$ cat config.mk
export PLATFORM = asap7
export DESIGN_NAME = frame_sequencer
export DESIGN_NICKNAME = d
export VERILOG_FILES = /design/src/rtl/frame_seq_pkg.sv /design/src/rtl/sat_counter.sv /design/src/rtl/frame_sequencer.sv
export SDC_FILE = /design/constraint.sdc
export NUM_CORES = 1
export LEC_CHECK = 0
export CORE_MARGIN = 1.2
export CORE_UTILIZATION = 58
export CORNER = BC
export CTS_BUF_LIST = BUFx4_ASAP7_75t_R
export CTS_CLUSTER_SIZE = 40
export DETAILED_ROUTE_END_ITERATION = 16
export DONT_BUFFER_PORTS = 1
export PLACE_DENSITY_LB_ADDON = 0.1
export SKIP_LAST_GASP = 1
export SLEW_MARGIN = 20
export SYNTH_ARGS = -nofsm -noshare
export SYNTH_HDL_FRONTEND = slang
export SYNTH_SLANG_ARGS = --single-unit
$ cat constraint.sdc
# times in ps, capacitances in fF
create_clock -name clk -period 230 [get_ports clk]
set_clock_uncertainty 5 [all_clocks]
set_input_delay 69 -clock clk [delete_from_list [all_inputs] [get_ports clk]]
set_output_delay 69 -clock clk [all_outputs]
set_load 1 [all_outputs]
$ cat src/rtl/frame_seq_pkg.sv
// ---------------------------------------------------------------------------
// frame_seq_pkg
//   Shared types and default constants for the frame sequencer.
//   seq_state_t encoding is exported on the status port, so the numeric
//   values are fixed and must not be reordered.
// ---------------------------------------------------------------------------
package frame_seq_pkg;

    typedef enum logic [1:0] {
        IDLE      = 2'd0,
        WAIT_DATA = 2'd1,
        RUN       = 2'd2,
        LATCH     = 2'd3
    } seq_state_t;

    // 23 strings x 236 LEDs x 24 bits, packed into 16-bit FIFO words
    localparam int unsigned DEFAULT_FIFO_ADDR_WIDTH  = 13;
    localparam int unsigned DEFAULT_FRAME_WORDS      = 8142;
    // 300 us of WS281x latch gap at 20 MHz
    localparam int unsigned DEFAULT_LATCH_CYCLES     = 6000;
    // 30 fps ceiling at 20 MHz
    localparam int unsigned DEFAULT_MIN_FRAME_CYCLES = 666667;

endpackage

$ cat src/rtl/sat_counter.sv
// ---------------------------------------------------------------------------
// sat_counter
//   Up-counter that stops at MAX instead of wrapping.
//   Ports:
//     clk      in   1      clock
//     reset_n  in   1      synchronous active-low reset
//     clr      in   1      synchronous clear to 0 (wins over inc)
//     inc      in   1      count enable
//     count    out  WIDTH  current value
//     at_max   out  1      count == MAX
//   RESET_TO_MAX presets the counter to MAX on reset, so a "ready when
//   saturated" user sees ready immediately after reset.
// ---------------------------------------------------------------------------
module sat_counter #(
    parameter int          WIDTH        = 8,
    parameter int unsigned MAX          = 255,
    parameter bit          RESET_TO_MAX = 1'b0
) (
    input  logic             clk,
    input  logic             reset_n,
    input  logic             clr,
    input  logic             inc,
    output logic [WIDTH-1:0] count,
    output logic             at_max
);

    localparam logic [WIDTH-1:0] MAX_V = WIDTH'(MAX);

    always_ff @(posedge clk) begin
        if (!reset_n) begin
            count <= RESET_TO_MAX ? MAX_V : '0;
        end else if (clr) begin
            count <= '0;
        end else if (inc && (count != MAX_V)) begin
            count <= count + WIDTH'(1);
        end
    end

    assign at_max = (count == MAX_V);

endmodule

$ cat src/rtl/frame_sequencer.sv
// ---------------------------------------------------------------------------
// frame_sequencer
//   Schedules colour-string frames in the 20 MHz string clock domain.
//   Keeps the strings blanked until a whole frame sits in the pixel FIFO and
//   the minimum frame period has elapsed, then pulses frame_start. While a
//   frame runs it counts consumed FIFO words; when the string driver stops
//   shifting it checks the word count, forces the WS281x latch gap, and
//   returns to waiting.
//   Ports:
//     clk              in   1     20 MHz string clock
//     reset_n          in   1     synchronous active-low reset
//     enable           in   1     run enable (already synchronised)
//     fifo_full_count  in   FAW+1 words available in the pixel FIFO
//     fifo_read        in   1     FIFO read strobe from the string driver
//     strings_busy     in   1     string driver shifting
//     frame_start      out  1     one-cycle pulse: begin frame
//     h_blank          out  1     1 = strings held blank
//     frame_count      out  16    frames started, wraps
//     frame_err        out  1     one-cycle pulse: bad word count / timeout
//     seq_state        out  2     current state for status readback
// ---------------------------------------------------------------------------
module frame_sequencer
    import frame_seq_pkg::*;
#(
    parameter int          FIFO_ADDR_WIDTH  = DEFAULT_FIFO_ADDR_WIDTH,
    parameter int unsigned FRAME_WORDS      = DEFAULT_FRAME_WORDS,
    parameter int unsigned LATCH_CYCLES     = DEFAULT_LATCH_CYCLES,
    parameter int unsigned MIN_FRAME_CYCLES = DEFAULT_MIN_FRAME_CYCLES
) (
    input  logic                     clk,
    input  logic                     reset_n,
    input  logic                     enable,
    input  logic [FIFO_ADDR_WIDTH:0] fifo_full_count,
    input  logic                     fifo_read,
    input  logic                     strings_busy,
    output logic                     frame_start,
    output logic                     h_blank,
    output logic [15:0]              frame_count,
    output logic                     frame_err,
    output logic [1:0]               seq_state
);

    localparam int          CW        = FIFO_ADDR_WIDTH + 1;
    localparam int unsigned WORD_MAX  = (1 << CW) - 1;
    localparam int          PERIOD_W  = $clog2(MIN_FRAME_CYCLES + 1);
    localparam int          LATCH_W   = $clog2(LATCH_CYCLES + 1);
    localparam logic [CW-1:0] FRAME_WORDS_V = CW'(FRAME_WORDS);

    seq_state_t state;
    seq_state_t next_state;

    logic          busy_q;
    logic          busy_fall;
    logic          start_frame;

    logic [CW-1:0] word_count;
    logic          word_at_max;
    logic [CW-1:0] word_final;

    logic [PERIOD_W-1:0] period_count_unused;
    logic                period_at_max;
    logic [LATCH_W-1:0]  latch_count_unused;
    logic                latch_at_max;

    logic        next_frame_start;
    logic        next_frame_err;
    logic        next_h_blank;
    logic [15:0] next_frame_count;

    // Period counter: free-runs to saturation and is restarted by each
    // frame_start; saturated means the next frame is allowed.
    sat_counter #(
        .WIDTH        (PERIOD_W),
        .MAX          (MIN_FRAME_CYCLES - 1),
        .RESET_TO_MAX (1'b1)
    ) u_period (
        .clk     (clk),
        .reset_n (reset_n),
        .clr     (start_frame),
        .inc     (1'b1),
        .count   (period_count_unused),
        .at_max  (period_at_max)
    );

    // Word counter: only reads during RUN belong to the frame.
    sat_counter #(
        .WIDTH        (CW),
        .MAX          (WORD_MAX),
        .RESET_TO_MAX (1'b0)
    ) u_words (
        .clk     (clk),
        .reset_n (reset_n),
        .clr     (start_frame),
        .inc     (fifo_read && (state == RUN)),
        .count   (word_count),
        .at_max  (word_at_max)
    );

    // Latch counter: held at zero outside LATCH, so the first LATCH cycle
    // always sees 0 and the gap is exactly LATCH_CYCLES long.
    sat_counter #(
        .WIDTH        (LATCH_W),
        .MAX          (LATCH_CYCLES - 1),
        .RESET_TO_MAX (1'b0)
    ) u_latch (
        .clk     (clk),
        .reset_n (reset_n),
        .clr     (state != LATCH),
        .inc     (state == LATCH),
        .count   (latch_count_unused),
        .at_max  (latch_at_max)
    );

    assign busy_fall = busy_q && !strings_busy;

    // Next-state and next-output logic. A read in the cycle the driver goes
    // idle is part of the frame, so the word check uses the count including
    // that read. The period timeout also covers a driver that never goes
    // busy or gets stuck busy; a genuine falling edge takes priority.
    always_comb begin
        next_state       = state;
        start_frame      = 1'b0;
        next_frame_start = 1'b0;
        next_frame_err   = 1'b0;
        next_frame_count = frame_count;

        word_final = word_count;
        if (fifo_read && !word_at_max) begin
            word_final = word_count + CW'(1);
        end

        case (state)
            IDLE: begin
                if (enable) begin
                    next_state = WAIT_DATA;
                end
            end
            WAIT_DATA: begin
                if (!enable) begin
                    next_state = IDLE;
                end else if ((fifo_full_count >= FRAME_WORDS_V) && period_at_max) begin
                    next_state       = RUN;
                    start_frame      = 1'b1;
                    next_frame_start = 1'b1;
                    next_frame_count = frame_count + 16'd1;
                end
            end
            RUN: begin
                if (busy_fall) begin
                    next_state     = LATCH;
                    next_frame_err = (word_final != FRAME_WORDS_V);
                end else if (period_at_max) begin
                    next_state     = LATCH;
                    next_frame_err = 1'b1;
                end
            end
            LATCH: begin
                if (latch_at_max) begin
                    next_state = enable ? WAIT_DATA : IDLE;
                end
            end
            default: begin
                next_state = IDLE;
            end
        endcase

        next_h_blank = (next_state != RUN);
    end

    // State and registered outputs; busy_q feeds the falling-edge detect.
    always_ff @(posedge clk) begin
        if (!reset_n) begin
            state       <= IDLE;
            busy_q      <= 1'b0;
            frame_start <= 1'b0;
            frame_err   <= 1'b0;
            h_blank     <= 1'b1;
            frame_count <= 16'd0;
        end else begin
            state       <= next_state;
            busy_q      <= strings_busy;
            frame_start <= next_frame_start;
            frame_err   <= next_frame_err;
            h_blank     <= next_h_blank;
            frame_count <= next_frame_count;
        end
    end

    assign seq_state = state;

endmodule

Word level (Yosys, flattened, before mapping) --
Cells that the tools add are included.
Storage, ports and cells: register bits 69, latch bits 0, RAM bits 0, bits in read-only memories 0, bits of input ports 19, output and inout bits 21, logic and storage cells 58, memories 0
Cells by class: add/sub/neg operators 4, multipliers 0, divide/modulo/power cells 0, magnitude comparators 1, equality and inequality tests 12, shifts and indexed selects 0, mux-type cells 16, bitwise gates (word level) 1, reduce and logical (&&, ||, !) cells 14
Operator list (count):
- $mux 20 | 2
- $add 20x1->20 const B | 1
- $eq 20x20->1 const B | 1
- $ne 20x20->1 const B | 1
- $add 16x1->16 const B | 1
- $add 14x1->14 const B | 1
- $eq 14x14->1 const B | 1
- $ge 14x13->1 const B | 1
- $mux 14 | 1
- $ne 14x13->1 const B | 1
- $ne 14x14->1 const B | 1
- $add 13x1->13 const B | 1
- $eq 13x13->1 const B | 1
- $ne 13x13->1 const B | 1
- $mux 2 | 6
- $pmux 2 s4 | 1
- $logic_and 1x1->1 | 6
- $mux 1 | 6
- $eq 2x2->1 const B | 2
- $ne 2x2->1 const B | 2
- $reduce_or 2->1 | 2
- $reduce_and 3->1 | 1
- $eq 2x1->1 const B | 1
- $logic_not 1->1 | 2
- 4 further kinds | 4

Logic depth before layout (Yosys ltp) --
Gate-level depths: netlist of run 1.
depth after elaboration 6, gate-level depth with buffers 7, mapped depth without buffers 6

Modules after synthesis --
A second synthesis of run 1 with hierarchy kept.
Second synthesis, totals: cells, all modules 436, area, all modules 53.217 um^2
Modules (own cells, without submodules):
- frame_sequencer | times used 1, cells each 150, area each 17.671 um^2, seq. area each 6.415 um^2
- sat_counter (u_period) | times used 1, cells each 118, area each 14.901 um^2, seq. area each 5.832 um^2
- sat_counter (u_words) | times used 1, cells each 89, area each 10.877 um^2, seq. area each 4.082 um^2
- sat_counter (u_latch) | times used 1, cells each 79, area each 9.769 um^2, seq. area each 3.791 um^2

Worst setup path after synthesis of run 1 --
Ideal clock, no wire load.
path type reg-to-reg, start point register u_words.count[1], end point register u_words.count[8], setup time 15.0 ps, data arrival time 224.4 ps, required time 210.0 ps, setup slack -14.4 ps, stages on the path, launching flop included 7, buffers on the path 0, clock period less this slack 244.4 ps, cell sequence DFFHQNx1 OR5x1 OR3x1 OAI21x1 OR5x1 XOR2x2 AND2x2
On the way: longest elaborated chain between the ends 2, elaborated cells between the ends (all ways) 3, classes of those cells add/sub: 1; eq/ne: 1; reduce/logical: 1
Ends and longest elaborated chain:
- from (decl) | RTL line sat_counter.sv:23 | output logic [WIDTH-1:0] count,
- from (signal assigned) | RTL line sat_counter.sv:31 | count <= RESET_TO_MAX ? MAX_V : '0;
- from (signal assigned) | RTL line sat_counter.sv:35 | count <= count + WIDTH'(1);
- branches (longest 2 deep; another with $add 14x1->14)
Parallel ways; which one is timed is not known. A chain may end at the register's enable or synchronous reset.

Worst setup path in the final report of run 1 --
start point register u_period.count[0], end point register frame_count[12]
On the way: longest elaborated chain between the ends 3
Ends and longest elaborated chain:
- from (decl) | RTL line sat_counter.sv:23
- from (signal assigned) | RTL line sat_counter.sv:31
- from (signal assigned) | RTL line sat_counter.sv:35
- $eq 20x20->1 | RTL line sat_counter.sv:39 | assign at_max = (count == MAX_V);
- $logic_and 1x1->1 | RTL line frame_sequencer.sv:141 | end else if ((fifo_full_count >= FRAME_WORDS_V) && period_at_max) begin
- $reduce_and 3->1 (no line)
- to (signal assigned) | RTL line frame_sequencer.sv:185 | frame_count <= next_frame_count;
- to (decl) | RTL line frame_sequencer.sv:38 | output logic [15:0] frame_count,
Every way passes these cells.

==> results by group, run 1 <==
Run status
  – Outcome: finished clean

Min path
  – Worst hold-check path type: input pin to flip-flop

Setup path
  – CP Class: flip-flop to flip-flop
  – Crit path launch type: flip-flop
  – Worst path slowest cell: DFFHQNx1
  – Critical Path Max Stage Delay: between 40 and 50 ps
  – Most common cell on crit path: OR4x1
  – Crit path max-delay family: simple AND/OR/NAND/NOR gates
  – Critical-path cell list: INVx1, OR4x1, OR3x1, OR4x1, BUFx4f, OA21x2, AOI211x1
  – CP Data Arrival Time: between 200 and 300 ps
  – Critical path capture point type: flip-flop
  – Max FO, Critical Path: 13
  – Worst Path Required: ~260 ps
  – Buf+Inv Stages, Crit Path: 2

Timing
  – Final Hold Fails: 0
  – Pins Over Slew Limit: 0
  – Normalized max-slew margin: ~76%
  – Fin crit share: a little over nine tenths
  – Period minus WS final: approximately 220 ps
  – Setup TNS: 0 ps
  – Fmax: roughly 4.5 GHz
  – RSZ-0062 raised after global routing: no
  – Final setup viols: 0
  – Least-Margin Pin Slew: about 78 ps

Power and ir drop
  – Cell Int Power: 690 uW
  – Logic gate share of total power: 18.9%
  – Overall power: 982 uW
  – Power per cell area: between 15000 and 20000 nW/um^2
  – Peak VDD IR: about 0.005 V
  – Pleak: around 0.037 uW
  – Sw Share: between 20 and 30%
  – Clock share of power: between 30% and 40%
  – Flop pwr share: roughly half
  – Net switching power: 292 uW

Logic synthesis
  – Post-synth top area cell: DFFHQNx1
  – Mean Syn Cell Area: 0.134 sq um
  – Syn Inst Count: 358
  – Post-synth top area share: 42.0%
  – Most frequent cell after synthesis: DFFHQNx1
  – Synth warn: 1
  – Asr flop ratio synth: 0%
  – Post-Syn Area: 47.9 sq um
  – Ys flop type: DFFHQNx1
  – Commonest cells post-synth: 69 x DFFHQNx1, 38 x AND3x1, 33 x INVx1
  – Syn Nets: around 380
  – Seq/Total Area, Yosys: a little over two fifths
  – FF+latch count, synth: 69
  – Yosys cell types: 31
  – Synth top area cells: DFFHQNx1 42%, AND3x1 6.9%, OAI21x1 6.1%

Placed design
  – # port buffers: 0
  – HPWL Detailed: between 600 and 700 microns
  – RePlAce Congestion: about 0.55

Cells and area
  – Sequential cell area: 20.1 sq um
  – Area Overhead vs Synth: 13.9%
  – Nets: 421
  – Fill count: 434
  – Share of post-route cells with drive strength above 1: about a third
  – ANT cells: 0
  – Multi-input logic area: between 20 and 30 sq um

Drt
  – Pre-antenna DRT Iters: 4
  – Wire per inst: roughly 1.7 microns
  – DRT Wirelength: 805 microns
  – Post-DR vias/cell: ~7
  – Routed Antenna Nets: 0
  – Drt drc: 0
  – DR vias: roughly 3200
  – Initial DRC count: 77

Clocking
  – Clk slew on worst S/H paths: 18 ps
  – Clk sinks: 69
  – CTS tree: built
  – Clock buffer depth: 2
  – # H-tree levels: 3
  – Cts hold-fix bufs: 0
  – CTS buffer count: 9
  – Clock latency on the worst-skew pair: 47 ps
  – Root Driver: BUFx4

Die
  – Core footprint: ~80 sq um
  – IO Pins: 40
  – Row Count: 33
  – Die area: around 130 sq um
  – Die W: around 11 microns
  – Initial Util: slightly below 60%
  – Die Ht: 11.5 microns

Global routing
  – First-pass GRT wire length: between 1 and 1.5 mm
  – GRT Util Overall: under 10%
  – Global route overflow: 0
  – Via count of the first global-routing pass: between 3000 and 4000
  – Largest net degree at the start of global routing: 26

Run
  – Max-cap viol count: 0
-- power groups by stage --
stage          sequential [uW]  combinational [uW]  clock [uW]
5_1_grt                    498                 194         314
3_5_place_dp               515                 185           0
2_1_floorplan              521                 136           0
4_1_cts                    497                 186         302
3_3_place_gp               515                 183           0
6_report                   497                 186         299
-- path summary, 6_finish.rpt --
check	start	to	slack, ps	cells after the start
setup / recovery	u_period.count[0]	frame_count[12]	6	7
hold / removal	reset_n	frame_count[5]	16	1
setup reg to reg	u_period.count[0]	frame_count[12]	6	7
hold reg to reg	frame_count[11]	frame_count[11]	33	1
-- cell type report --
class / instances / share of cell area, %
sequential: 69 / 36.9
timing repair buffer: 44 / 7.22
clock inverter: 7 / 1.12
clock buffer: 9 / 1.68
multi-input combinational: 245 / 46.9
inverter: 33 / 2.65
tap: 66 / 3.53
-- state kept, by name (all words and copies together) (netlist names) --
register	flops
u_period.count	20
frame_count	16
u_words.count	14
u_latch.count	13
seq_state	2
busy_q	1
frame_err	1
frame_start	1
h_blank	1
-- layout by cell type (no fill, tap or decap) --
cell type / instances
NOR3x1: 2
BUFx4f: 1
OR3x2: 3
OAI21x1: 25
BUFx3: 42
OA21x2: 8
OR2x2: 17
INVx2: 1
INVx1: 33
INVx5: 3
XOR2x2: 11
NOR2x1: 8
BUFx4: 9
NAND2x1: 17
AND3x1: 38
OR3x4: 2
XNOR2x1: 1
AND4x1: 5
INVx4: 2
OA211x2: 12
BUFx6f: 1
OR5x1: 10
AOI211x1: 3
AND2x2: 15
OAI22x1: 1
AO21x1: 13
OA31x2: 1
OR3x1: 25
INVx3: 1
NAND3x1: 1
NOR2x2: 1
AO21x2: 1
OR4x1: 16
XNOR2x2: 5
OR2x4: 1
AO31x2: 1
AOI21x1: 2
DFFHQNx1: 69
-- cells by family (layout without fill, tap and decap cells) --
family | Yosys count | in the layout | synth area share [%]
simple gates | 161 | 161 | 31.4
flops | 69 | 69 | 42.0
buf+inv | 44 | 93 | 4.75
compound gates | 67 | 67 | 16.1
xor+xnor | 17 | 17 | 5.72
-- timing repair --
item                       in CTS  in global routing
setup buffers                   0                  1
resized for setup               0                  1
setup endpoints to repair       0                  1
hold endpoints to repair        0                  0
-- layer usage --
layer | global-route usage [%] | wire length, microns | up-vias
M3 | 15.2 | 390 | 130
M5 | 3.00 | 34 | 0
M6 | 0 | 0 | 0
M7 | 0 | 0 | -
M4 | 2.45 | 54 | 40
M1 | - | - | 1347
M2 | 17.0 | 325 | 1723
-- per-stage QoR --
stage	utilization, %	area [sq um]	std cells	setup slack (ps)	hold slack [ps]
5_1_grt	67.9	54.5	473	1.03	14.1
4_1_cts	67.7	54.4	472	6.05	14.2
3_5_place_dp	65.8	52.9	456	-6.99	33.5
2_1_floorplan	-	48.0	358	-7.43	32.0
3_3_place_gp	65.8	52.9	456	-4.11	33.1
6_report	67.9	54.5	473	5.90	15.9
No activity file was read; power rests on OpenSTA's default activity.
==> run 2, diff against run 1 <==
CORE_UTILIZATION = 60   (was 58)
clock period = 215 ps   (was 230 ps; I/O delays follow)
==> results by group, run 2 (same netlist as run 1, synthesis figures left out) <==
Run status
  – Outcome: finished clean

Setup path
  – Critical Path Max Stage Delay: about 40 ps
  – Crit path launch type: flip-flop
  – Worst Path Required: 249 ps
  – Worst path slowest cell: DFFHQNx1
  – Buf+Inv Stages, Crit Path: 0
  – Crit path max-delay family: simple AND/OR/NAND/NOR gates
  – Critical-path cell list: OR4x1, OR5x1, OR3x2, OR3x1, XOR2x2, AND2x2
  – Critical path capture point type: flip-flop
  – CP Data Arrival Time: ~250 ps
  – R2R Setup Slk: roughly 1.9 ps
  – Max FO, Critical Path: 5
  – CP Class: flip-flop to flip-flop

Clocking
  – Clock buffer depth: 2
  – Clock latency on the worst-skew pair: between 40 and 50 ps
  – CTS buffer count: 9
  – Clk slew on worst S/H paths: ~18 ps
  – Clk sinks: a little under 70
  – Root Driver: BUFx4
  – # H-tree levels: 3
  – CTS tree: built

Drt
  – Post-DR vias/cell: a little under 7
  – Initial DRC count: 52
  – Wire per inst: approximately 1.7 microns
  – Pre-antenna DRT Iters: 4
  – DR WL M4: approximately 59 microns
  – M3 WL post-DR: roughly 380 microns
  – DR vias: roughly 3400
  – M2 Routed Length: ~330 microns
  – DRT Wirelength: approximately 800 microns
  – Routed Antenna Nets: 0
  – Drt drc: 0

Global routing
  – GRT Util Overall: slightly above 8%
  – Global route overflow: 0
  – First-pass GRT wire length: 1.36 mm
  – Largest net degree at the start of global routing: 26
  – Via count of the first global-routing pass: between 3000 and 4000

Cells and area
  – Layout Cells excl Fill: between 400 and 500
  – ANT cells: 0
  – Finished Core Util: between 70% and 80%
  – Share of post-route cells with drive strength above 1: between 30% and 40%
  – Top Registers: u_period.count x20, frame_count x16, u_words.count x14
  – Commonest non-fill, non-tap cell in the layout: DFFHQNx1
  – Commonest cells after routing, fill and taps aside: 69 x DFFHQNx1, 64 x BUFx3, 38 x AND3x1, 33 x INVx1
  – Largest Register: u_period.count
  – Nets: 443
  – Max reg flops: 20
  – Area Overhead vs Synth: 17.7%

Placed design
  – Setup slack at placement: -13.8 ps
  – Placed cell count: 473
  – RePlAce Congestion: around 0.55
  – HPWL Detailed: between 600 and 700 microns
  – # port buffers: 0

Die
  – Die W: approximately 11 microns
  – Initial Util: between 60% and 70%
  – IO Pins: 40
  – Die area: approximately 130 sq um
  – Row Count: 32
  – Die Ht: between 10 and 15 microns
  – Core footprint: 76.5 sq um

Power and ir drop
  – Power per cell area: roughly 19000 nW/um^2
  – Peak VDD IR: 0.00594 V
  – Pleak: 0.0407 uW
  – Overall power: about 1000 uW

Timing
  – RSZ-0062 raised after global routing: yes
  – Final setup viols: 0
  – Final setup margin: 1.92 ps
  – Worst hold margin: 11.8 ps
  – Period minus WS final: approximately 210 ps
  – Final Hold Fails: 0
  – Normalized max-slew margin: roughly 76%
  – Least-Margin Pin Slew: just under 80 ps
  – Pins Over Slew Limit: 0
  – Fin crit share: 99.1%
  – Fmax: roughly 4.7 GHz

Min path
  – Worst hold-check path type: input pin to flip-flop

Run
  – Max-cap viol count: 0
[run 2: cell types whose count changed in the layout (fill, tap and decap cells not counted), sizes merged]
cell / before / now
INV: 40 / 39
BUF: 53 / 76
[run 2: cell type report]
class | instances | area, sq um
fill | 391 | 20.1
timing repair buffer | 66 | 5.86
sequential | 69 | 20.1
clock inverter | 6 | 0.394
tap | 64 | 1.87
inverter | 33 | 1.44
clock buffer | 10 | 1.02
multi-input combinational | 245 | 25.7
[run 2: worst reg2reg max path, stage delays in order (launching register included)]
cell and delay [ps]:
DFFHQNx1 40, OR4x1 33, OR5x1 32, OR3x2 31, OR3x1 26, XOR2x2 25, AND2x2 14
[run 2: metal layers]
metal / global-route usage [%] / part of all wire, % / vias up
M2: 17.7 / 41 / 1804
M4: 2.62 / 7.2 / 45
M1: - / - / 1391
M7: 0 / 0 / -
M6: 0 / 0 / 0
M3: 16.0 / 47 / 141
M5: 3.47 / 4.8 / 0
[run 2: worst paths after layout]
| check | from | end | depth (start not counted) |
|---|---|---|---|
| worst max register to register | u_latch.count[2] | u_latch.count[12] | 6 |
| worst min-delay path | reset_n | frame_count[3] | 1 |
| worst max-delay path | u_latch.count[2] | u_latch.count[12] | 6 |
| worst min register to register | frame_count[11] | frame_count[11] | 1 |
[run 2: what timing repair did]
action,in CTS,in global routing
setup buffers,2,2
gates cloned,0,0
endpoints found under the setup margin,18,36
pin swaps,6,6
hold buffers,0,0
resized for setup,1,0
[run 2: per-stage QoR]
| stage | TNS (ps) | area (sq um) |
|---|---|---|
| 2_1_floorplan | -163 | 48.4 |
| 6_report | 0 | 56.4 |
| 3_3_place_gp | -263 | 54.6 |
| 3_5_place_dp | -302 | 54.6 |
| 4_1_cts | -4.41 | 56.2 |
| 5_1_grt | -8.10 | 56.4 |
[run 2: where the power goes]
| part | total, uW | switching (uW) | leakage, uW | internal (uW) |
|---|---|---|---|---|
| combinational | 217 | 102 | 0.0287 | 115 |
| clock | 298 | 176 | 0.00101 | 122 |
| sequential | 530 | 14.4 | 0.0110 | 516 |
| total | 1050 | 293 | 0.0407 | 753 |
==> run 3, diff against run 2 <==
ABC_AREA = 1   (was not set)
==> results by group, run 3 <==
Run status
  – Outcome: finished clean

Die
  – Die Ht: about 13 microns
  – Core footprint: 102 sq um
  – Die W: ~13 microns
  – Row Count: 37
  – IO Pins: 40
  – Initial Util: between 60% and 70%
  – Die area: approximately 160 sq um

Drt
  – Post-DR vias/cell: 6.31
  – Routed Antenna Nets: 0
  – Drt drc: 0
  – Wire per inst: 1.57 microns
  – DR vias: roughly 4200
  – Initial DRC count: between 90 and 100
  – DRT Wirelength: 1.04 mm
  – Pre-antenna DRT Iters: 2

Clocking
  – Root Driver: BUFx4
  – Clk slew on worst S/H paths: between 15 and 20 ps
  – Clock latency on the worst-skew pair: about 47 ps
  – Clk sinks: 69
  – Cts hold-fix bufs: 0
  – Clock buffer depth: 2
  – CTS tree: built
  – # H-tree levels: 3
  – CTS buffer count: 9

Logic synthesis
  – Most frequent cell after synthesis: NOR2x1
  – Post-synth top area share: between 30% and 40%
  – Xor-xnor portion of the synthesized cell area: approximately 7.6%
  – Compound-gate portion of the synthesized area: between 10% and 20%
  – Post-synth top area cell: DFFHQNx1
  – Syn Nets: 548
  – Post-Syn Area: approximately 64 sq um
  – Commonest cells post-synth: 86 x NOR2x1, 83 x INVx1, 69 x DFFHQNx1
  – Asr flop ratio synth: 0%
  – Syn Inst Count: roughly 530
  – Seq/Total Area, Yosys: between 30% and 40%
  – Synth warn: 1
  – Largest family of logic cells by synthesized area: simple AND/OR/NAND/NOR gates
  – Simple-gate portion of the synthesized area: approximately 37%
  – Yosys cell types: 29
  – Synth top area cells: DFFHQNx1 32%, NOR2x1 12%, NAND2x1 8.1%
  – Ys flop type: DFFHQNx1
  – Post-synthesis adder-cell area fraction: 0%
  – FF+latch count, synth: 69
  – Mean Syn Cell Area: around 0.12 sq um

Run
  – Max-cap viol count: 0

Timing
  – Normalized max-slew margin: between 80% and 90%
  – Final Hold Fails: 0
  – Fmax: between 4 and 5 GHz
  – Fin crit share: 95.5%
  – Pins Over Slew Limit: 0
  – RSZ-0062 raised after global routing: no
  – Least-Margin Pin Slew: 56.4 ps
  – Final setup viols: 0
  – Period minus WS final: 205 ps
  – Worst hold margin: 4.55 ps

Cells and area
  – Commonest non-fill, non-tap cell in the layout: NOR2x1
  – Nets: between 600 and 700
  – Largest Register: u_period.count
  – Commonest cells after routing, fill and taps aside: 86 x NOR2x1, 82 x INVx1, 66 x DFFHQNx1, 59 x NAND2x1, 53 x BUFx3
  – Post-layout instance area: roughly 70 sq um
  – Area Overhead vs Synth: 12.4%
  – Top Registers: u_period.count x20, frame_count x16, u_words.count x14
  – Max reg flops: 20
  – ANT cells: 0
  – Share of post-route cells with drive strength above 1: around a quarter

Setup path
  – CP Data Arrival Time: 237 ps
  – Reg2Reg Depth: 9
  – Worst Path Required: between 200 and 250 ps
  – Crit path launch type: flip-flop
  – Critical path capture point type: flip-flop
  – CP Class: flip-flop to flip-flop
  – Max FO, Critical Path: 4

Placed design
  – # port buffers: 0
  – HPWL Detailed: 821 microns
  – Placed Area: a little under 70 sq um
  – RePlAce Congestion: roughly 0.53

Global routing
  – Global route overflow: 0
  – GRT Util Overall: between 8 and 9%
  – First-pass GRT wire length: between 1.5 and 2 mm
  – Largest net degree at the start of global routing: 18
  – Via count of the first global-routing pass: 4121

Min path
  – Min-Delay Path Depth: 1
  – Worst hold-check path type: input pin to flip-flop

Power and ir drop
  – Peak VDD IR: 0.00574 V
  – Pleak: approximately 0.047 uW
  – Power per cell area: ~16000 nW/um^2
-- run 3: path summary, 6_finish.rpt --
check / start / to / slack, ps
hold reg to reg: u_latch.count[9] / u_latch.count[9] / 32
hold / removal: reset_n / u_period.count[17] / 5
setup / recovery: u_period.count[1] / u_period.count[19] / 10
setup reg to reg: u_period.count[1] / u_period.count[19] / 10
-- run 3: power breakdown --
part / leakage (uW) / switching, uW / total (uW) / internal, uW
sequential: 0.0111 / 24.1 / 542 / 518
clock: 0.00110 / 189 / 315 / 127
combinational: 0.0351 / 149 / 286 / 137
-- run 3: cells by family (layout without fill, tap and decap cells) --
| family | Yosys count | count (layout) |
|---|---|---|
| buf+inv | 96 | 158 |
| flops | 69 | 69 |
| simple gates | 237 | 237 |
| xor+xnor | 30 | 30 |
| compound gates | 97 | 97 |
-- run 3: layer usage --
metal / vias up / GRT usage [%] / wire (microns) / share of wire, %
M1: 1791 / - / - / -
M2: 2206 / 17.9 / 417 / 40
M3: 161 / 16.6 / 521 / 50
M4: 41 / 1.77 / 63 / 6.0
M5: 0 / 3.05 / 41 / 3.9
M6: 0 / 0 / 0 / 0
M7: - / 0 / 0 / 0
-- run 3: what timing repair did --
action,4_1_cts,5_1_grt
gates resized for setup,0,3
endpoints found under the setup margin,0,18
setup buffers,0,5
-- run 3: final cells by class --
type,count,area [sq um]
multi-input combinational,364,38.7
fill,561,30.9
sequential,69,20.2
timing repair buffer,57,5.22
inverter,85,3.81
tap,74,2.16
clock buffer,10,1.02
clock inverter,6,0.481
-- run 3: worst max-delay path, stage by stage (launching register included) --
cell and delay, ps:
DFFHQNx2 50, NOR2x1 16, NAND2x1 14, NOR2x1 16
NAND2x2 18, NOR3x2 17, NAND2x1 17, NOR2x1 10
XOR2x2 20, OAI21x1 8
-- run 3: through the flow --
step	std cells	util (%)	total power (uW)	worst slack, ps	TNS (ps)
global placement	644	67.9	832	-0.0365	-0.0808
floorplan	529	-	789	-2.54	-41.1
detailed placement	644	67.9	834	-1.78	-10.5
global route	665	69.8	1170	0.786	0
CTS	660	69.4	1140	0.646	0
finish	665	69.8	1140	9.66	0
